This run uses the IHP SG13G2 PDK with a modified .lib file. The gates' delay, capacitance and power values were changed, so the results differ from those of the original IHP SG13G2. The other PDK files (.lef, .gds, wire RC) are unchanged.

### src/rtl/uart_pkg.sv
// Shared UART types and helpers: FSM state encoding, parity modes, default bit period,
// parity check and 2-of-3 vote functions.
package uart_pkg;

    localparam int CLK_DIV_DFLT  = 868;
    localparam int PAR_NONE      = 0;
    localparam int PAR_ODD       = 1;
    localparam int PAR_EVEN      = 2;
    localparam int UART_MAX_BITS = 9;

    typedef enum logic [2:0] {
        ST_IDLE  = 3'd0,
        ST_START = 3'd1,
        ST_DATA  = 3'd2,
        ST_PAR   = 3'd3,
        ST_STOP  = 3'd4
    } uart_state_e;

    // Returns 1 when data plus received parity bit violate the selected mode
    function automatic logic par_bad(input logic [UART_MAX_BITS-1:0] data,
                                     input logic                     pbit,
                                     input logic                     odd);
        logic x;
        x = (^data) ^ pbit;
        return odd ? ~x : x;
    endfunction

    function automatic logic maj3(input logic a, input logic b, input logic c);
        return (a & b) | (a & c) | (b & c);
    endfunction

endpackage

### src/rtl/uart_bit_timer.sv
// Free-running bit-period counter with a registered sample strobe at a fixed phase,
// restartable by a synchronous clear. Shared by the UART receiver and transmitter.
module uart_bit_timer import uart_pkg::*; #(
    parameter int CLK_DIV = CLK_DIV_DFLT,
    parameter int STB_AT  = CLK_DIV / 2,
    parameter int CNT_W   = $clog2(CLK_DIV)
) (
    input  logic             clk,
    input  logic             rst_n,
    input  logic             clr,
    output logic [CNT_W-1:0] cnt,
    output logic             stb
);

    logic [CNT_W-1:0] cnt_r;
    logic [CNT_W-1:0] cnt_nxt_s;
    logic             stb_r;

    // Next count: restart on clear, wrap after CLK_DIV-1
    always_comb begin
        cnt_nxt_s = cnt_r;
        if (clr) begin
            cnt_nxt_s = {CNT_W{1'b0}};
        end else if (cnt_r == CNT_W'(CLK_DIV - 1)) begin
            cnt_nxt_s = {CNT_W{1'b0}};
        end else begin
            cnt_nxt_s = cnt_r + CNT_W'(1);
        end
    end

    // Counter and strobe registers; strobe is high exactly while cnt == STB_AT
    always_ff @(posedge clk or negedge rst_n) begin
        if (!rst_n) begin
            cnt_r <= {CNT_W{1'b0}};
            stb_r <= 1'b0;
        end else begin
            cnt_r <= cnt_nxt_s;
            stb_r <= (cnt_nxt_s == CNT_W'(STB_AT));
        end
    end

    assign cnt = cnt_r;
    assign stb = stb_r;

endmodule

### src/rtl/uart_rx_param.sv
// Parametrised UART receiver with synchroniser, glitch-rejecting start detection,
// parity/framing flags and a valid/ready output with overrun. Optional: UART_RX_MAJORITY_EN.
module uart_rx_param import uart_pkg::*; #(
    parameter int CLK_DIV   = CLK_DIV_DFLT,
    parameter int DATA_BITS = 8,
    parameter int PARITY    = PAR_NONE,
    parameter int STOP_BITS = 1
) (
    input  logic                 clk,
    input  logic                 rst_n,
    input  logic                 rx,
    input  logic                 rx_rdy,
    output logic                 rx_vld,
    output logic [DATA_BITS-1:0] rx_data,
    output logic                 rx_perr,
    output logic                 rx_ferr,
    output logic                 rx_ovr
);

    localparam int CNT_W = $clog2(CLK_DIV);

    logic [1:0]           sync_r;
    logic                 rx_s;
    logic                 rx_prev_r;
    logic [CNT_W-1:0]     cnt_s;
    logic                 stb_s;
    logic                 clr_s;
    logic                 bit_s;
    uart_state_e          state_r;
    uart_state_e          state_nxt_s;
    logic [3:0]           bit_cnt_r;
    logic [DATA_BITS-1:0] shift_r;
    logic                 fperr_r;
    logic                 fferr_r;
    logic                 done_r;
    logic                 data_last_s;
    logic                 stop_last_s;
    logic                 vld_r;
    logic [DATA_BITS-1:0] data_r;
    logic                 perr_r;
    logic                 ferr_r;
    logic                 ovr_r;

    // Two-flop synchroniser plus one history flop for edge detection, preset to idle-high
    always_ff @(posedge clk or negedge rst_n) begin
        if (!rst_n) begin
            sync_r    <= 2'b11;
            rx_prev_r <= 1'b1;
        end else begin
            sync_r    <= {sync_r[0], rx};
            rx_prev_r <= sync_r[1];
        end
    end

    assign rx_s = sync_r[1];

`ifdef UART_RX_MAJORITY_EN
    localparam int STB_AT = CLK_DIV / 2 + 1;
    logic [1:0] tap_r;

    // Capture the two early taps; the strobe cycle supplies the third vote
    always_ff @(posedge clk or negedge rst_n) begin
        if (!rst_n) begin
            tap_r <= 2'b11;
        end else begin
            tap_r[0] <= (cnt_s == CNT_W'(CLK_DIV / 2 - 1)) ? rx_s : tap_r[0];
            tap_r[1] <= (cnt_s == CNT_W'(CLK_DIV / 2))     ? rx_s : tap_r[1];
        end
    end

    assign bit_s = maj3(tap_r[0], tap_r[1], rx_s);
`else
    localparam int STB_AT = CLK_DIV / 2;
    logic cnt_unused_s;

    assign cnt_unused_s = ^cnt_s;
    assign bit_s        = rx_s;
`endif

    uart_bit_timer #(
        .CLK_DIV (CLK_DIV),
        .STB_AT  (STB_AT),
        .CNT_W   (CNT_W)
    ) u_timer (
        .clk   (clk),
        .rst_n (rst_n),
        .clr   (clr_s),
        .cnt   (cnt_s),
        .stb   (stb_s)
    );

    assign data_last_s = (bit_cnt_r == 4'(DATA_BITS - 1));
    assign stop_last_s = (bit_cnt_r == 4'(STOP_BITS - 1));

    // FSM state register
    always_ff @(posedge clk or negedge rst_n) begin
        if (!rst_n) begin
            state_r <= ST_IDLE;
        end else begin
            state_r <= state_nxt_s;
        end
    end

    // FSM next state; only a 1->0 transition starts a frame, so a stuck-low line stays idle
    always_comb begin
        state_nxt_s = state_r;
        clr_s       = 1'b0;
        case (state_r)
            ST_IDLE: begin
                if (rx_prev_r && !rx_s) begin
                    state_nxt_s = ST_START;
                    clr_s       = 1'b1;
                end else begin
                    state_nxt_s = ST_IDLE;
                end
            end
            ST_START: begin
                if (!stb_s) begin
                    state_nxt_s = ST_START;
                end else if (bit_s) begin
                    state_nxt_s = ST_IDLE;
                end else begin
                    state_nxt_s = ST_DATA;
                end
            end
            ST_DATA: begin
                if (stb_s && data_last_s) begin
                    if (PARITY != PAR_NONE) begin
                        state_nxt_s = ST_PAR;
                    end else begin
                        state_nxt_s = ST_STOP;
                    end
                end else begin
                    state_nxt_s = ST_DATA;
                end
            end
            ST_PAR: begin
                if (stb_s) begin
                    state_nxt_s = ST_STOP;
                end else begin
                    state_nxt_s = ST_PAR;
                end
            end
            ST_STOP: begin
                if (stb_s && stop_last_s) begin
                    state_nxt_s = ST_IDLE;
                end else begin
                    state_nxt_s = ST_STOP;
                end
            end
            default: begin
                state_nxt_s = ST_IDLE;
                clr_s       = 1'b0;
            end
        endcase
    end

    // Per-frame datapath: bit counter, shift register, error capture, completion pulse
    always_ff @(posedge clk or negedge rst_n) begin
        if (!rst_n) begin
            bit_cnt_r <= 4'd0;
            shift_r   <= {DATA_BITS{1'b0}};
            fperr_r   <= 1'b0;
            fferr_r   <= 1'b0;
            done_r    <= 1'b0;
        end else begin
            done_r <= 1'b0;
            case (state_r)
                ST_IDLE: begin
                    bit_cnt_r <= 4'd0;
                end
                ST_START: begin
                    if (stb_s) begin
                        bit_cnt_r <= 4'd0;
                        fperr_r   <= 1'b0;
                        fferr_r   <= 1'b0;
                    end
                end
                ST_DATA: begin
                    if (stb_s) begin
                        shift_r   <= {bit_s, shift_r[DATA_BITS-1:1]};
                        bit_cnt_r <= data_last_s ? 4'd0 : bit_cnt_r + 4'd1;
                    end
                end
                ST_PAR: begin
                    if (stb_s) begin
                        fperr_r <= par_bad(UART_MAX_BITS'(shift_r), bit_s, PARITY == PAR_ODD);
                    end
                end
                ST_STOP: begin
                    if (stb_s) begin
                        fferr_r   <= fferr_r | ~bit_s;
                        done_r    <= stop_last_s;
                        bit_cnt_r <= stop_last_s ? 4'd0 : bit_cnt_r + 4'd1;
                    end
                end
                default: begin
                    bit_cnt_r <= 4'd0;
                end
            endcase
        end
    end

    // Output holding register: load on completion when free or accepted, else flag overrun
    always_ff @(posedge clk or negedge rst_n) begin
        if (!rst_n) begin
            vld_r  <= 1'b0;
            data_r <= {DATA_BITS{1'b0}};
            perr_r <= 1'b0;
            ferr_r <= 1'b0;
            ovr_r  <= 1'b0;
        end else if (done_r && (!vld_r || rx_rdy)) begin
            vld_r  <= 1'b1;
            data_r <= shift_r;
            perr_r <= fperr_r;
            ferr_r <= fferr_r;
            ovr_r  <= 1'b0;
        end else if (done_r) begin
            ovr_r  <= 1'b1;
        end else if (vld_r && rx_rdy) begin
            vld_r  <= 1'b0;
            perr_r <= 1'b0;
            ferr_r <= 1'b0;
            ovr_r  <= 1'b0;
        end else begin
            vld_r  <= vld_r;
        end
    end

    assign rx_vld  = vld_r;
    assign rx_data = data_r;
    assign rx_perr = perr_r;
    assign rx_ferr = ferr_r;
    assign rx_ovr  = ovr_r;

endmodule

### config.mk
export PLATFORM = ihp-sg13g2
export DESIGN_NAME = uart_rx_param
export DESIGN_NICKNAME = d
export VERILOG_FILES = /design/src/rtl/uart_pkg.sv /design/src/rtl/uart_bit_timer.sv /design/src/rtl/uart_rx_param.sv
export SDC_FILE = /design/constraint.sdc
export NUM_CORES = 1
export LEC_CHECK = 0
export BUFFER_PORTS_ARGS = -buffer_cell sg13g2_buf_2
export CAP_MARGIN = 20
export CORE_MARGIN = 30
export CORE_UTILIZATION = 45
export CTS_CLUSTER_SIZE = 5
export DETAILED_ROUTE_END_ITERATION = 8
export GPL_TIMING_DRIVEN = 0
export LIB_FILES = /design/modified/sg13g2_stdcell_typ_1p20V_25C.lib
export PLACE_DENSITY = 0.66
export SLEW_MARGIN = 40
export SYNTH_ARGS = -nofsm -noshare
export SYNTH_HDL_FRONTEND = slang
export SYNTH_SLANG_ARGS = --single-unit
### constraint.sdc
create_clock -name clk -period 1.35 [get_ports clk]
set_input_delay 0.135 -clock clk [delete_from_list [all_inputs] [get_ports clk]]
set_output_delay 0.135 -clock clk [all_outputs]
set_load 0.05 [all_outputs]
### ihp-sg13g2_excerpts/config.mk
# From ihp-sg13g2/config.mk (excerpt)
# A value set with ?= is a default, which the design's own settings replace.
export DONT_USE_CELLS += \
sg13g2_lgcp_1 \
sg13g2_sighold \
sg13g2_slgcp_1 \
sg13g2_dfrbp_2
export MIN_ROUTING_LAYER    ?= Metal2
export MAX_ROUTING_LAYER    ?= Metal5
### ihp-sg13g2_excerpts/tech.lef
# From ihp-sg13g2/lef/sg13g2_tech.lef (excerpt)
LAYER Metal1
  TYPE ROUTING ;
  DIRECTION HORIZONTAL ;
  PITCH 0.42 ;
  WIDTH 0.16 ;
END Metal1
LAYER Metal2
  TYPE ROUTING ;
  DIRECTION VERTICAL ;
  PITCH 0.48 ;
  WIDTH 0.20 ;
END Metal2
LAYER Metal3
  TYPE ROUTING ;
  DIRECTION HORIZONTAL ;
  PITCH 0.42 ;
  WIDTH 0.20 ;
END Metal3
LAYER Metal4
  TYPE ROUTING ;
  DIRECTION VERTICAL ;
  PITCH 0.48 ;
  WIDTH 0.20 ;
END Metal4
LAYER Metal5
  TYPE ROUTING ;
  DIRECTION HORIZONTAL ;
  PITCH 0.42 ;
  WIDTH 0.20 ;
END Metal5
# From ihp-sg13g2/lef/sg13g2_stdcell.lef (excerpt)
SITE CoreSite
  CLASS CORE ;
  SIZE 0.48 BY 3.78 ;
END CoreSite
### ihp-sg13g2_excerpts/setRC.tcl
# From ihp-sg13g2/setRC.tcl (excerpt)
# Resistance in kohm and capacitance in pF, per um of wire. Final timing uses extracted values instead.
set_layer_rc -layer Metal2 -resistance 2.53519E-03 -capacitance 1.69121E-04
set_layer_rc -layer Metal3 -resistance 1.54329E-03 -capacitance 1.82832E-04
set_layer_rc -layer Metal4 -resistance 6.31424E-04 -capacitance 1.66454E-04
set_layer_rc -layer Metal5 -resistance 6.84051E-04 -capacitance 8.57431E-05
set_wire_rc -signal -resistance 2.07259E-03 -capacitance 1.73072E-04
set_wire_rc -clock -resistance 2.48603E-03 -capacitance 1.44812E-04
### ihp-sg13g2_excerpts/modified/cells.lib
/* Modified .lib (not the original IHP SG13G2 values) */
/* An excerpt, not the whole library; the values are the modified ones that the flow read. It holds,
   for a selection of cell families, the type with the most instances after synthesis of run 1. It
   also covers part of the worst setup path after layout of run 1. Delay tables are given for some
   arcs of that path, cut to the rows and columns near its slews and loads. Where several tables fit
   an arc's edges, the slowest sets its delay; tables that set no delay on this path are left out.
   Further tables are examples, with their first few index points only. Everything else is left out.
   */
/* /design/modified/sg13g2_stdcell_typ_1p20V_25C.lib (modified) */
library (sg13g2_stdcell_typ_1p20V_25C) {
  delay_model : table_lookup;
  capacitive_load_unit (1,pf);
  leakage_power_unit : "1pW";
  time_unit : "1ns";
  voltage_unit : "1V";
  nom_voltage : 1.2;
  power_lut_template (POWER_7x7ds1) {
    variable_1 : input_transition_time;
    variable_2 : total_output_net_capacitance;
  }
  lu_table_template (TIMING_DELAY_7x7ds1) {
    variable_1 : input_net_transition;
    variable_2 : total_output_net_capacitance;
  }
  power_lut_template (passive_POWER_7x1ds1) {
    variable_1 : input_transition_time;
  }
  cell (sg13g2_a21oi_1) {
    area : 9.072;
    cell_leakage_power : 120.201;
    pin (Y) {
      direction : "output";
      function : "!((A1*A2)+B1)";
      max_capacitance : 0.3;
      timing () {
        related_pin : "A1";
        timing_sense : negative_unate;
        timing_type : combinational;
        cell_rise (TIMING_DELAY_7x7ds1) {
          index_1 ("0.0186, 0.0966");
          index_2 ("0.001, 0.0234, 0.039");
          values ( \
            "0.0342444, 0.130453, 0.196177", \
            "0.0530329, 0.154148, 0.220182" \
          );
        }
      }
    }
    pin (A1) {
      direction : "input";
      capacitance : 0.00355643;
    }
    pin (A2) {
      direction : "input";
      capacitance : 0.0035984;
    }
    pin (B1) {
      direction : "input";
      capacitance : 0.00339638;
    }
  }
  cell (sg13g2_and2_1) {
    area : 9.072;
    cell_leakage_power : 132.106;
    pin (X) {
      direction : "output";
      function : "(A*B)";
      max_capacitance : 0.3;
      timing () {
        related_pin : "A";
        timing_sense : positive_unate;
        timing_type : combinational;
        cell_rise (TIMING_DELAY_7x7ds1) {
          index_1 ("0.0186, 0.0966, 0.174");
          index_2 ("0.001, 0.0234, 0.039");
          values ( \
            "0.0404415, 0.0824, 0.109059", \
            "0.0600772, 0.102629, 0.129242", \
            "0.0729627, 0.116019, 0.142769" \
          );
        }
      }
    }
    pin (A) {
      direction : "input";
      capacitance : 0.0021866;
    }
    pin (B) {
      direction : "input";
      capacitance : 0.00218106;
    }
  }
  cell (sg13g2_buf_1) {
    area : 7.2576;
    cell_leakage_power : 72.8092;
    pin (X) {
      direction : "output";
      function : "A";
      max_capacitance : 0.3;
    }
    pin (A) {
      direction : "input";
      capacitance : 0.00228602;
    }
  }
  cell (sg13g2_buf_8) {
    area : 23.5872;
    pin (X) {
      direction : "output";
      function : "A";
      max_capacitance : 2.4;
      timing () {
        related_pin : "A";
        timing_sense : positive_unate;
        timing_type : combinational;
        cell_rise (TIMING_DELAY_7x7ds1) {
          index_1 ("0.0186, 0.0966");
          index_2 ("0.001, 0.1872");
          values ( \
            "0.0446963, 0.102969", \
            "0.0749428, 0.134156" \
          );
        }
      }
    }
    pin (A) {
      direction : "input";
      capacitance : 0.00865144;
    }
  }
  cell (sg13g2_dfrbpq_1) {
    area : 48.9888;
    cell_leakage_power : 622.83;
    pin (Q) {
      direction : "output";
      function : "IQ";
      max_capacitance : 0.3;
      timing () {
        related_pin : "CLK";
        timing_sense : non_unate;
        timing_type : rising_edge;
        cell_rise (TIMING_DELAY_7x7ds1) {
          index_1 ("0.0186, 0.0966");
          index_2 ("0.001, 0.0234, 0.039");
          values ( \
            "0.12036, 0.170598, 0.203951", \
            "0.14929, 0.199971, 0.233413" \
          );
        }
      }
    }
    pin (CLK) {
      direction : "input";
      capacitance : 0.00246502;
      internal_power () {
        rise_power (passive_POWER_7x1ds1) {
          index_1 ("0.0186, 0.0966, 0.174");
          values ( \
            "0.00596527, 0.00575667, 0.00577093" \
          );
        }
      }
    }
    pin (D) {
      direction : "input";
      capacitance : 0.00126346;
    }
    pin (RESET_B) {
      direction : "input";
      capacitance : 0.00452713;
    }
    ff (IQ,IQN) {
      clear : "RESET_B'";
      clocked_on : "CLK";
      next_state : "D";
    }
  }
  cell (sg13g2_inv_1) {
    area : 5.4432;
    cell_leakage_power : 75.6038;
    pin (Y) {
      direction : "output";
      function : "!(A)";
      max_capacitance : 0.3;
      timing () {
        related_pin : "A";
        timing_sense : negative_unate;
        timing_type : combinational;
        cell_rise (TIMING_DELAY_7x7ds1) {
          index_1 ("0.0186, 0.0966");
          index_2 ("0.001, 0.0234");
          values ( \
            "0.0121332, 0.0500892", \
            "0.0235017, 0.0751536" \
          );
        }
      }
    }
    pin (A) {
      direction : "input";
      capacitance : 0.00255203;
    }
  }
  cell (sg13g2_mux2_1) {
    area : 18.144;
    cell_leakage_power : 214.315;
    pin (X) {
      direction : "output";
      function : "(!S*A0)+(S*A1)";
      max_capacitance : 0.3;
      timing () {
        related_pin : "S";
        timing_sense : negative_unate;
        timing_type : combinational;
        when : "(A0 * !A1)";
        cell_fall (TIMING_DELAY_7x7ds1) {
          index_1 ("0.174, 0.3294");
          index_2 ("0.001, 0.0234, 0.039");
          values ( \
            "0.143017, 0.191773, 0.218708", \
            "0.165599, 0.214425, 0.241285" \
          );
        }
      }
      internal_power () {
        related_pin : "S";
        rise_power (POWER_7x7ds1) {
          index_1 ("0.0186, 0.0966");
          index_2 ("0.001, 0.0234, 0.039");
          values ( \
            "0.00807833, 0.00841706, 0.00844153", \
            "0.00799703, 0.00831859, 0.00837057" \
          );
        }
      }
    }
    pin (A0) {
      direction : "input";
      capacitance : 0.00300299;
    }
    pin (A1) {
      direction : "input";
      capacitance : 0.00311538;
    }
    pin (S) {
      direction : "input";
      capacitance : 0.00545433;
    }
  }
  cell (sg13g2_nand2_1) {
    area : 7.2576;
    cell_leakage_power : 55.247;
    pin (Y) {
      direction : "output";
      function : "!(A*B)";
      max_capacitance : 0.3;
    }
    pin (A) {
      direction : "input";
      capacitance : 0.00271277;
    }
    pin (B) {
      direction : "input";
      capacitance : 0.00279943;
    }
  }
  cell (sg13g2_nand2_2) {
    area : 10.8864;
    pin (Y) {
      direction : "output";
      function : "!(A*B)";
      max_capacitance : 0.6;
      timing () {
        related_pin : "B";
        timing_sense : negative_unate;
        timing_type : combinational;
        cell_fall (TIMING_DELAY_7x7ds1) {
          index_1 ("0.0966, 0.174, 0.3294");
          index_2 ("0.001, 0.0468, 0.078");
          values ( \
            "0.0556348, 0.165048, 0.23024", \
            "0.0686045, 0.195652, 0.263797", \
            "0.0848146, 0.245896, 0.322221" \
          );
        }
      }
    }
    pin (A) {
      direction : "input";
      capacitance : 0.00525612;
    }
    pin (B) {
      direction : "input";
      capacitance : 0.00537034;
    }
  }
  cell (sg13g2_nor2_1) {
    area : 7.2576;
    cell_leakage_power : 70.485;
    pin (Y) {
      direction : "output";
      function : "!(A+B)";
      max_capacitance : 0.3;
    }
    pin (A) {
      direction : "input";
      capacitance : 0.00346638;
    }
    pin (B) {
      direction : "input";
      capacitance : 0.00332773;
    }
  }
  cell (sg13g2_nor2b_2) {
    area : 12.7008;
    pin (Y) {
      direction : "output";
      function : "!(A+!B_N)";
      max_capacitance : 0.6;
      timing () {
        related_pin : "B_N";
        timing_sense : positive_unate;
        timing_type : combinational;
        cell_rise (TIMING_DELAY_7x7ds1) {
          index_1 ("0.0186, 0.0966, 0.174, 0.3294");
          index_2 ("0.001, 0.0468, 0.078");
          values ( \
            "0.0746294, 0.203283, 0.288591", \
            "0.110755, 0.239521, 0.325099", \
            "0.134739, 0.264258, 0.349803", \
            "0.169951, 0.300989, 0.386571" \
          );
        }
      }
    }
    pin (A) {
      direction : "input";
      capacitance : 0.00646568;
    }
    pin (B_N) {
      direction : "input";
      capacitance : 0.00305574;
    }
  }
  cell (sg13g2_o21ai_1) {
    area : 9.072;
    cell_leakage_power : 111.443;
    pin (Y) {
      direction : "output";
      function : "!((A1+A2)*B1)";
      max_capacitance : 0.3;
      timing () {
        related_pin : "A1";
        timing_sense : negative_unate;
        timing_type : combinational;
        cell_rise (TIMING_DELAY_7x7ds1) {
          index_1 ("0.0186, 0.0966");
          index_2 ("0.001, 0.0234");
          values ( \
            "0.0655047, 0.219154", \
            "0.0934413, 0.250911" \
          );
        }
      }
    }
    pin (A1) {
      direction : "input";
      capacitance : 0.00286582;
    }
    pin (A2) {
      direction : "input";
      capacitance : 0.00283951;
    }
    pin (B1) {
      direction : "input";
      capacitance : 0.00272819;
    }
  }
  cell (sg13g2_xnor2_1) {
    area : 14.5152;
    cell_leakage_power : 237.616;
    pin (Y) {
      direction : "output";
      function : "!(A^B)";
      max_capacitance : 0.3;
      timing () {
        related_pin : "A";
        timing_sense : non_unate;
        timing_type : combinational;
        cell_rise (TIMING_DELAY_7x7ds1) {
          index_1 ("0.0186, 0.0966, 0.174");
          index_2 ("0.001, 0.0234, 0.039");
          values ( \
            "0.0527642, 0.180823, 0.268057", \
            "0.0794797, 0.212026, 0.299613", \
            "0.0960758, 0.238976, 0.32732" \
          );
        }
      }
      internal_power () {
        related_pin : "B";
        rise_power (POWER_7x7ds1) {
          index_1 ("0.0186, 0.0966, 0.174");
          index_2 ("0.001, 0.0234");
          values ( \
            "0.00525008, 0.00522826", \
            "0.00502753, 0.00513158", \
            "0.00503121, 0.00514078" \
          );
        }
      }
    }
    pin (A) {
      direction : "input";
      capacitance : 0.00505961;
    }
    pin (B) {
      direction : "input";
      capacitance : 0.00457948;
    }
  }
}
(results with the modified .lib)
After elaboration in Yosys (flattened, before gate mapping)
Cells that the tools add are included.

word-level totals
  register bits = 44

operators by class
  add/subtract/negate cells = 2
  eq/ne operators = 12
  muxes and demuxes = 31
  bitwise operators = 4
  reductions and logical operators = 20

operators by type and width
  kind                   number
  $mux 10                2
  $mux 4                 5
  $pmux 4 s4             1
  $mux 1                 15
  $pmux 3 s5             1
  $add 10x1->10 const B  1
  $eq 10x10->1 const B   1
  $eq 10x9->1 const B    1
  $ne 2x1->1 const B     5
  $mux 3                 3
  $reduce_xor 9->1       1
  $eq 3x2->1 const B     2
  $reduce_and 3->1       2
  $reduce_bool 2->1      3
  $logic_and 1x1->1      5
  $add 4x1->4 const B    1
  $eq 4x3->1 const B     1
  $logic_not 4->1        1
  $mux 2                 2
  $pmux 1 s2             2
  $reduce_and 2->1       2
  $reduce_and 4->1       1
  $eq 3x1->1 const B     1
  $eq 3x3->1 const B     1
  7 further kinds        9

Depth between registers and ports, before layout
Gate-level depths: netlist of run 1.

  depth after elaboration = 6
  depth in mapped cells = 6

By module
Synthesis of run 1 repeated with hierarchy kept, for this count alone.

second synthesis, totals
  cell total of the unflattened synthesis = 200
  area, all modules = 3,772.0 sq um

by module, submodules not included
  module          times used  cells an instance  area each (sq um)  sequential area each (sq um)
  uart_rx_param   1           143                2,775.9            1,616.6
  uart_bit_timer  1           57                 996.1              538.9

Worst setup path before layout of run 1
OpenSTA, ideal clock, no wires.

  kind = register to register
  start point = register u_timer.cnt_r[0], in the netlist u_timer.cnt[0]
  end point = register u_timer.cnt_r[7], in the netlist u_timer.cnt[7]
  library setup time = 0.092 ns
  arrival = 0.715 ns
  required time = 1.258 ns
  slack = 0.544 ns
  cell stages (with the launch flop) = 6
  period minus slack after synthesis = 0.806 ns
  path through = dfrbpq_1 -> nand4_1 -> nor2_2 -> nand3_1 -> xor2_1 -> nor2_2

on the way
  longest elaborated chain between the ends = 3
  elaborated cells between the ends (all ways) = 4
  those cells by class = 1 x add/sub; 1 x eq/ne; 2 x mux

ends and longest elaborated chain
  what                                           RTL line                                    source
  from (decl)                                    uart_bit_timer.sv:15                        logic [CNT_W-1:0] cnt_r;
  from (signal assigned)                         uart_bit_timer.sv:34                        cnt_r <= {CNT_W{1'b0}};
  from (signal assigned)                         uart_bit_timer.sv:37                        cnt_r <= cnt_nxt_s;
  $add 10x1->10 or $eq 10x10->1 (tied branches)  uart_bit_timer.sv:27, uart_bit_timer.sv:24
  $mux 10 (*)                                    uart_bit_timer.sv:24                        end else if (cnt_r == CNT_W'(CLK_DIV - 1)) begin
  $mux 10 (*)                                    uart_bit_timer.sv:22                        if (clr) begin
  net u_timer.cnt_nxt_s[7]                       uart_bit_timer.sv:16                        logic [CNT_W-1:0] cnt_nxt_s;

Mark *: on every way through the listed nets, which the timed path passes. The rest lies on a longest branch.
A chain may end at the register's enable or synchronous reset.

Worst setup path after layout of run 1
  start point = register state_r[1]
  end point = register shift_r[0]

on the way
  longest elaborated chain between the ends = 2

ends and longest elaborated chain
  what                        RTL line              source
  from (decl)                 uart_rx_param.sv:29   uart_state_e state_r;
  from (signal assigned)      uart_rx_param.sv:100  state_r <= state_nxt_s;
  $eq 3x2->1                  uart_rx_param.sv:168  case (state_r)
  $reduce_and 2->1 (no line)  --
  to (signal assigned)        uart_rx_param.sv:162  shift_r <= {DATA_BITS{1'b0}};
  to (signal assigned)        uart_rx_param.sv:181  shift_r <= {bit_s, shift_r[DATA_BITS-1:1]};
  to (decl)                   uart_rx_param.sv:32   logic [DATA_BITS-1:0] shift_r;

Every way passes these cells.

The excerpt's cells in the synthesized netlist of run 1
instances and area
  cell type                      number  area of all instances (sq um)
  dfrbpq_1                       44      2,155.5
  o21ai_1                        17      154.2
  mux2_1                         16      290.3
  nor2_1                         16      116.1
  nand2_1                        12      87.1
  xnor2_1                        11      159.7
  inv_1                          11      59.9
  a21oi_1                        8       72.6
  and2_1                         4       36.3
  buf_1                          4       29.0
  buf_8                          1       23.6
  nor2b_2                        1       12.7
  nand2_2                        1       10.9
  types not in the excerpt (12)  48      526.1
  total                          194     3,734.0

Cell delays on the worst setup path of the routed design of run 1
Loads are pin plus wire capacitance. Wire resistance can move a delay away from a plain table lookup.

launch
  kind = register to register
  clock arrival at the launching flip-flop = 0.1764 ns

arc by arc
  cell type  pins      transitions   wire delay to the input (ns)  input transition (ns)  load capacitance (pF)  cell delay (ns)
  dfrbpq_1   CLK -> Q  rise -> rise  0.0000                        0.0346                 0.0103                 0.1471
  buf_8      A -> X    rise -> rise  0.0001                        0.0394                 0.0083                 0.0550
  buf_1      A -> X    rise -> rise  0.0000                        0.0150                 0.0331                 0.1123
  nor2b_2    B_N -> Y  rise -> rise  0.0007                        0.1123                 0.0248                 0.1824
  nand2_2    B -> Y    rise -> fall  0.0001                        0.1151                 0.0118                 0.0855
  nor2_2     B -> Y    fall -> rise  0.0001                        0.0529                 0.0098                 0.0656
  buf_1      A -> X    rise -> rise  0.0001                        0.0580                 0.0545                 0.1749
  mux2_1     S -> X    rise -> fall  0.0002                        0.1810                 0.0035                 0.1496

at the end point
  arrival = 1.1501 ns
  required time = 1.4375 ns
  slack = 0.2874 ns

(results with the modified .lib)
==> results.cfg, run 1 <==
[drt]
drc = 0
drtIter0Drc = 79
ant_nets = 0
via_per_inst = 6.21
wl_metal2_um = 2910
route.metal3.wl_um = 2620
wl_metal4_um = 29
first_pass_iters = 4
via_count = 1460
topRoutingLayerUsed = Metal5
post_drt_wl_per_cell_um = 23.7
wl_um = 5580

[worst_hold_path]
min_path_type = in -> reg
hp-start = rx

[timing]
fin_hold_ws_ns = 0.0338
max_freq_ghz = 0.941
setup_tns_ns = 0
drv_slew = 0
timing.final.crit_share = 0.787
maxSlewHeadroom = 0.837
setup_violations = 0
fin_crit_ns = 1.06
hold_viol = 0
tightest_slew_ns = 0.410
rsz0062_at_grt = false
drv_fanout = 0
finClkSkew_ns = 0.00478

[critical_path]
worstPathArrival_ns = 1.15
r2r_start = state_r[1]$_DFF_PN0_
cp-startpoint = state_r[1]$_DFF_PN0_
criticalPathCategory = reg -> reg
start_kind = register
reg2reg_slack_ns = 0.29
endpoint_kind = register
worstRegToRegCells = 7
r2r_end = shift_r[0]$_DFFE_PN0P_
endpoint = shift_r[0]$_DFFE_PN0P_
crit_required_ns = 1.44
cp_max_fo = 8

[synth]
synthDistinctLibCells = 25
synth.avg_cell_area_um2 = 19.2
ys_seq_elements = 44
netlist_instances = 194
yosysSeqAreaShare = 0.577
syn_area_um2 = 3730
syn_nets = 198
synth_top_flop_cell = dfrbpq_1
yosysWarnings = 1

[floorplanning]
die_x_um = 151
core_um2 = 8230
fp-row-count = 24
dieHeight_um = 151
initial_core_util = 0.454
die_area_um2 = 22800
taps = 0
io_pins = 16

[pwr]
pwr-share-comb = 0.099
p_leak_nw = 275
p_sw_uw = 455
clkPwrFrac = 0.238
netSwitchingFraction = 0.273
intPower_mw = 1.21
irDropWorstVdd_mv = 3.73
p_seq_frac = 0.664
power_density_nw_per_um2 = 405

[clock_network]
cts-resized-gates = 0
cts_hold_buf = 0
clk_pin_slew_ns = 0.03
cts_buffers = 9
post-cts-setup-buffers = 0
clk-insertion-delay-late_ns = 0.18
cts_root_buffer = buf_4
h-tree-depth = 3
clockBufferDepth = 2
cts_tree = built
cts_sinks = 44

[finish]
final_common_cell = dfrbpq_1
drive_gt1_frac = 0.136
nFillCells = 460
final_cell_mix = dfrbpq_1 (44), buf_1 (17), o21ai_1 (17)
fin_nets = 237
antenna_cells = 0
area_growth_pct = 10.3

[global_routing]
grt_first_pass_wirelength_um = 8740
grt_usage = 0.0355
grt_pass1_vias = 1448
grt_max_degree = 9
gr-total-overflow = 0
antenna_found_initial = 0

[placement]
port_buffers = 15
globalplace.congestion = 0.486
dpl.hpwl_um = 4020

[outcome]
run_status = completed

[job]
maxCapViolCount = 0
cell type report:
class,instances,area (um^2),share of cell area
clock inverter,4,21.8,0.00529
clock buffer,9,131,0.0317
multi-input combinational,133,1450,0.353
buffer,6,67.1,0.0163
sequential,44,2160,0.524
inverter,11,59.9,0.0145
timing repair buffer,28,230,0.0560
registers in the layout, indices dropped and copies added, names as in the netlist, 2 cells and up:
| register | flops |
|---|---|
| u_timer.cnt | 10 |
| state_r | 3 |
| bit_cnt_r | 4 |
| shift_r | 8 |
| sync_r | 2 |
| rx_data | 8 |
power by group through the flow:
stage,clock [mW],sequential [mW],combinational (mW)
6_report,0.396,1.11,0.164
5_1_grt,0.457,1.11,0.193
4_1_cts,0.417,1.10,0.167
3_5_place_dp,0,1.11,0.158
3_3_place_gp,0,1.11,0.151
2_1_floorplan,0,1.11,0.101
Yosys cell counts, drive strengths merged (6+ instances only):
| library cell | number | area, um^2 |
|---|---|---|
| xnor2 | 11 | 160 |
| buf | 6 | 67.1 |
| nand2 | 13 | 98.0 |
| nand2b | 8 | 72.6 |
| nor3 | 6 | 54.4 |
| inv | 11 | 59.9 |
| xor2 | 6 | 87.1 |
| mux2 | 16 | 290 |
| nor2 | 19 | 149 |
| o21ai | 17 | 154 |
| dfrbpq | 44 | 2160 |
| a21oi | 8 | 72.6 |
routing by layer:
| metal | GRT usage | up-vias |
|---|---|---|
| Metal2 | 0.0872 | 670 |
| Metal1 | - | 777 |
| Metal3 | 0.0579 | 11 |
| Metal5 | 0 | - |
| Metal4 | 0 | 2 |
logic make-up after synthesis:
family / after synthesis / share of synthesized area
AOI/OAI and AO/OA: 31 / 0.0802
xor gates and xnor gates: 17 / 0.0661
buffers and inverters: 17 / 0.0340
DFF: 44 / 0.577
muxes: 16 / 0.0777
and+or+nand+nor: 69 / 0.165
metrics by stage:
step	cell area [um^2]	instances	setup slack (ns)	power [mW]	util
5_1_grt	4120	235	0.215	1.76	0.500
2_1_floorplan	3730	194	0.544	1.21	-
3_3_place_gp	3870	209	0.419	1.26	0.470
6_report	4120	235	0.287	1.67	0.500
3_5_place_dp	3960	222	0.290	1.27	0.482
4_1_cts	4120	235	0.279	1.69	0.500
worst max-delay path: stages, from the launching register on:
cell and delay, ns:
dfrbpq_1 0.15, buf_8 0.06, buf_1 0.11, nor2b_2 0.18, nand2_2 0.09, nor2_2 0.07
buf_1 0.17, mux2_1 0.15
worst min path at each step:
stage,to,cells after the start
6_report,sync_r[0]$_DFF_PN1_,2
2_1_floorplan,sync_r[1]$_DFF_PN1_,0
5_1_grt,sync_r[0]$_DFF_PN1_,2
4_1_cts,sync_r[0]$_DFF_PN1_,2
3_3_place_gp,sync_r[1]$_DFF_PN1_,0
3_5_place_dp,sync_r[1]$_DFF_PN1_,0
No activity file was read; power rests on OpenSTA's default activity.
==> run 2, diff against run 1 <==
PLACE_DENSITY = 0.68   (was 0.66)
clock period = 0.93 ns   (was 1.35 ns; I/O delays follow)
(results with the modified .lib)
==> results.cfg, run 2 (same netlist as run 1, synthesis figures left out) <==
[clock_network]
cts_root_buffer = buf_4
cts_buffers = 9
cts_tree = built
clk_pin_slew_ns = 0.03
clockBufferDepth = 2
cts_sinks = 44
h-tree-depth = 3
clk-insertion-delay-late_ns = 0.18

[floorplanning]
core_um2 = 8230
taps = 0
die_x_um = 151
initial_core_util = 0.454
io_pins = 16
die_area_um2 = 22800
dieHeight_um = 151
fp-row-count = 24

[critical_path]
criticalPathCategory = reg -> reg
start_kind = register
cp-startpoint = state_r[1]$_DFF_PN0_
endpoint_kind = register
reg2reg_slack_ns = 0.05
worstPathArrival_ns = 0.97
crit_required_ns = 1.02
r2r_start = state_r[1]$_DFF_PN0_
cp_max_fo = 8

[timing]
rsz0062_at_grt = false
max_freq_ghz = 1.14
drv_slew = 0
tightest_slew_ns = 0.196
hold_viol = 0
setup_tns_ns = 0
drv_fanout = 0
maxSlewHeadroom = 0.922
setup_violations = 0
setup_ws_ns = 0.0499
timing.final.crit_share = 0.946
fin_crit_ns = 0.880
finClkSkew_ns = 0.00358

[drt]
wl_metal2_um = 2900
ant_nets = 0
wl_metal4_um = 98
post_drt_wl_per_cell_um = 22.7
first_pass_iters = 4
route.metal3.wl_um = 2550
wl_um = 5550
drtIter0Drc = 53
via_count = 1460
drc = 0
via_per_inst = 5.98

[finish]
nFillCells = 461
stdcell_area_um2 = 4220
final_common_cell = dfrbpq_1
final_cell_mix = dfrbpq_1 (44), buf_2 (20), buf_1 (19)
drive_gt1_frac = 0.160
fin_nets = 246
largest_reg_flops = 10
multi_input_area_um2 = 1460
antenna_cells = 0
seq_area_um2 = 2160
area_growth_pct = 13.0

[pwr]
irDropWorstVdd_mv = 4.28
p_leak_nw = 270
total_power_mw = 2.43
power_density_nw_per_um2 = 576

[outcome]
run_status = completed

[global_routing]
grt_pass1_vias = 1490
antenna_found_initial = 0
grt_max_degree = 9
gr-total-overflow = 0
grt_first_pass_wirelength_um = 8960
grt_usage = 0.0353

[worst_hold_path]
min_path_type = in -> reg
hp-start = rx_rdy

[placement]
dpl.hpwl_um = 3960
pre_cts_ws_ns = -0.152
port_buffers = 15
post_dp_cell_area_um2 = 3970
globalplace.congestion = 0.494

[job]
maxCapViolCount = 0
[run 2: cell count changes in the layout (fill, tap and decap cells not counted), sizes merged]
| cell | change |
|---|---|
| buf | +8 |
| dlygate4sd3 | +1 |
[run 2: metal layers]
layer | part of all wire | up-vias | track usage
Metal5 | 0 | - | 0
Metal4 | 0.018 | 0 | 0
Metal1 | - | 790 | -
Metal3 | 0.46 | 19 | 0.0554
Metal2 | 0.52 | 651 | 0.0897
[run 2: layout make-up]
class                      instances  share of cell area
buffer                             6              0.0159
clock buffer                       9              0.0310
clock inverter                     4             0.00516
inverter                          11              0.0142
multi-input combinational        133               0.347
sequential                        44               0.511
timing repair buffer              37              0.0761
[run 2: through the flow]
step | hold slack [ns] | instances | utilization
final | 0.0480 | 244 | 0.513
after global routing | 0.0390 | 244 | 0.513
after CTS | 0.0384 | 241 | 0.508
after detailed placement | 0.141 | 223 | 0.483
after global placement | 0.141 | 209 | 0.470
after floorplan | 0.128 | 194 | -
[run 2: worst paths after layout]
| check | endpoint | cells past startpoint |
|---|---|---|
| worst max-delay path | shift_r[6]$_DFFE_PN0P_ | 7 |
| worst min-delay path | rx_ovr$_DFFE_PN0P_ | 2 |
| worst max register to register | shift_r[6]$_DFFE_PN0P_ | 7 |
| worst min register to register | sync_r[1]$_DFF_PN1_ | 0 |
| max in group asynchronous | fferr_r$_DFFE_PN0P_ | 4 |
| min in group asynchronous | u_timer.cnt[6]$_DFF_PN0_ | 3 |
[run 2: critical path, cell delays in order (launching register included)]
cell      delay, ns
dfrbpq_1       0.14
buf_8          0.05
buf_2          0.09
nor2b_2        0.13
nand2_2        0.07
nor2_2         0.07
buf_4          0.11
mux2_1         0.12
[run 2: report_power, final]
part / switching, mW / internal (mW)
clock network: 0.400 / 0.187
registers: 0.110 / 1.49
logic: 0.158 / 0.0858
[run 2: what timing repair did]
action,in CTS,in global routing
endpoints found under the setup margin,14,6
pin swaps,1,2
resized for setup,3,1
setup buffers,4,3
endpoints found under the hold margin,1,0
hold buffers,1,0
==> run 3, diff against run 2 <==
BUFFER_PORTS_ARGS = unset   (was -buffer_cell sg13g2_buf_2)
CELL_PAD_IN_SITES_DETAIL_PLACEMENT = 0   (was unset)
CELL_PAD_IN_SITES_GLOBAL_PLACEMENT = 2   (was unset)
CORE_UTILIZATION = 39   (was 45)
DONT_BUFFER_PORTS = 1   (was unset)
PLACE_DENSITY = 0.78   (was 0.68)
(results with the modified .lib)
==> results.cfg, run 3 (same netlist as run 1, synthesis figures left out) <==
[drt]
drc = 0
wl_um = 5970
post_drt_wl_per_cell_um = 26.3
drtIter0Drc = 67
via_per_inst = 6.39
first_pass_iters = 4
ant_nets = 0
via_count = 1450

[floorplanning]
die_area_um2 = 24900
die_x_um = 158
initial_core_util = 0.406
io_pins = 16
fp-row-count = 25
taps = 0
dieHeight_um = 158
core_um2 = 9210

[critical_path]
crit_required_ns = 1.02
start_kind = register
cp_max_fo = 6
worstPathArrival_ns = 0.95
criticalPathCategory = reg -> reg
r2r_end = u_timer.cnt[7]$_DFF_PN0_
r2r_start = u_timer.cnt[1]$_DFF_PN0_
reg2reg_slack_ns = 0.07
endpoint_kind = register
worstRegToRegCells = 6

[finish]
drive_gt1_frac = 0.128
final_cell_mix = dfrbpq_1 (43), o21ai_1 (17), nor2_1 (16), mux2_1 (16), inv_1 (15)
area_growth_pct = 11.0
stdcell_area_um2 = 4150
largest_reg_flops = 10
final_common_cell = dfrbpq_1
fin_nets = 229
nFillCells = 522
antenna_cells = 0

[timing]
drv_fanout = 1
rsz0062_at_grt = false
setup_violations = 0
finClkSkew_ns = 0.00405
tightest_slew_ns = 0.205
drv_slew = 0
max_freq_ghz = 1.16
fin_crit_ns = 0.863
hold_viol = 6
fin_hold_ws_ns = -0.00418
maxSlewHeadroom = 0.918
timing.final.crit_share = 0.928

[pwr]
pwr-share-comb = 0.086
p_seq_frac = 0.670
p_sw_uw = 662
irDropWorstVdd_mv = 6.72
p_leak_nw = 338
netSwitchingFraction = 0.273
intPower_mw = 1.76
total_power_mw = 2.43
power_density_nw_per_um2 = 585
clkPwrFrac = 0.244

[global_routing]
antenna_found_initial = 0
grt_max_degree = 45
grt_pass1_vias = 1477
grt_usage = 0.0330
gr-total-overflow = 0
grt_first_pass_wirelength_um = 9050

[placement]
port_buffers = 0
dpl.hpwl_um = 3980
globalplace.congestion = 0.500
post_dp_cell_area_um2 = 3780

[clock_network]
cts_tree = built
h-tree-depth = 3
clockBufferDepth = 2
cts_sinks = 44
clk_pin_slew_ns = 0.04
clk-insertion-delay-late_ns = 0.18
cts_root_buffer = buf_4
cts_buffers = 9

[outcome]
run_status = finished with violations
violations = negative hold slack, max-fanout violations

[job]
maxCapViolCount = 0

[worst_hold_path]
min_path_type = in -> async
## run 3: area by class of cell
cell class,instances,area [um^2],area share
clock inverters,4,21.8,0.00525
inverters,11,59.9,0.0144
flip-flops and latches,44,2160,0.520
plain buffers,6,67.1,0.0162
repair buffers,20,236,0.0569
multi-input cells,133,1470,0.355
clock buffers,9,131,0.0315
## run 3: power groups by stage
stage	clock [mW]	sequential [mW]	combinational [mW]
after floorplan	0	1.61	0.146
after CTS	0.617	1.63	0.194
after global routing	0.685	1.64	0.235
after global placement	0	1.63	0.165
after detailed placement	0	1.64	0.180
final	0.593	1.63	0.208
## run 3: critical path, cell delays in order (launching register included)
cell      delay (ns)
dfrbpq_1        0.19
nand4_1         0.12
buf_2           0.09
nor2_2          0.08
nand3_1         0.12
xor2_1          0.13
nor2_2          0.05
## run 3: per-layer routing
layer   track usage  up-vias  wire, um
Metal1            -      758         -
Metal2       0.0829      672      3220
Metal3       0.0527       20      2660
Metal4            0        0        91
Metal5            0        -         0
## run 3: how the worst max path moves through the flow
stage	endpoint	from	depth (start not counted)
CTS	rx_data[1]$_DFFE_PN0P_	rx_vld$_DFFE_PN0P_	4
detailed placement	shift_r[0]$_DFFE_PN0P_	state_r[1]$_DFF_PN0_	7
floorplan	u_timer.cnt[7]$_DFF_PN0_	u_timer.cnt[0]$_DFF_PN0_	5
global route	u_timer.cnt[7]$_DFF_PN0_	u_timer.cnt[1]$_DFF_PN0_	6
finish	u_timer.cnt[7]$_DFF_PN0_	u_timer.cnt[1]$_DFF_PN0_	6
global placement	u_timer.cnt[5]$_DFF_PN0_	state_r[1]$_DFF_PN0_	6
## run 3: stage by stage
step | util | TNS [ns] | cells | worst slack, ns
final | 0.450 | 0 | 227 | 0.0667
after global routing | 0.450 | 0 | 227 | 0.00221
after CTS | 0.439 | 0 | 221 | 0.00916
after detailed placement | 0.410 | -1.56 | 200 | -0.143
after global placement | 0.406 | 0 | 194 | 0.0190
after floorplan | - | 0 | 194 | 0.124
## run 3: timing repair
| item | CTS | global route |
|---|---|---|
| setup buffers | 6 | 2 |
| hold buffers | 2 | 4 |
| pin swaps | 2 | 1 |
| gates resized for setup | 4 | 5 |
| endpoints found under the hold margin | 2 | 10 |
| endpoints found under the setup margin | 19 | 19 |
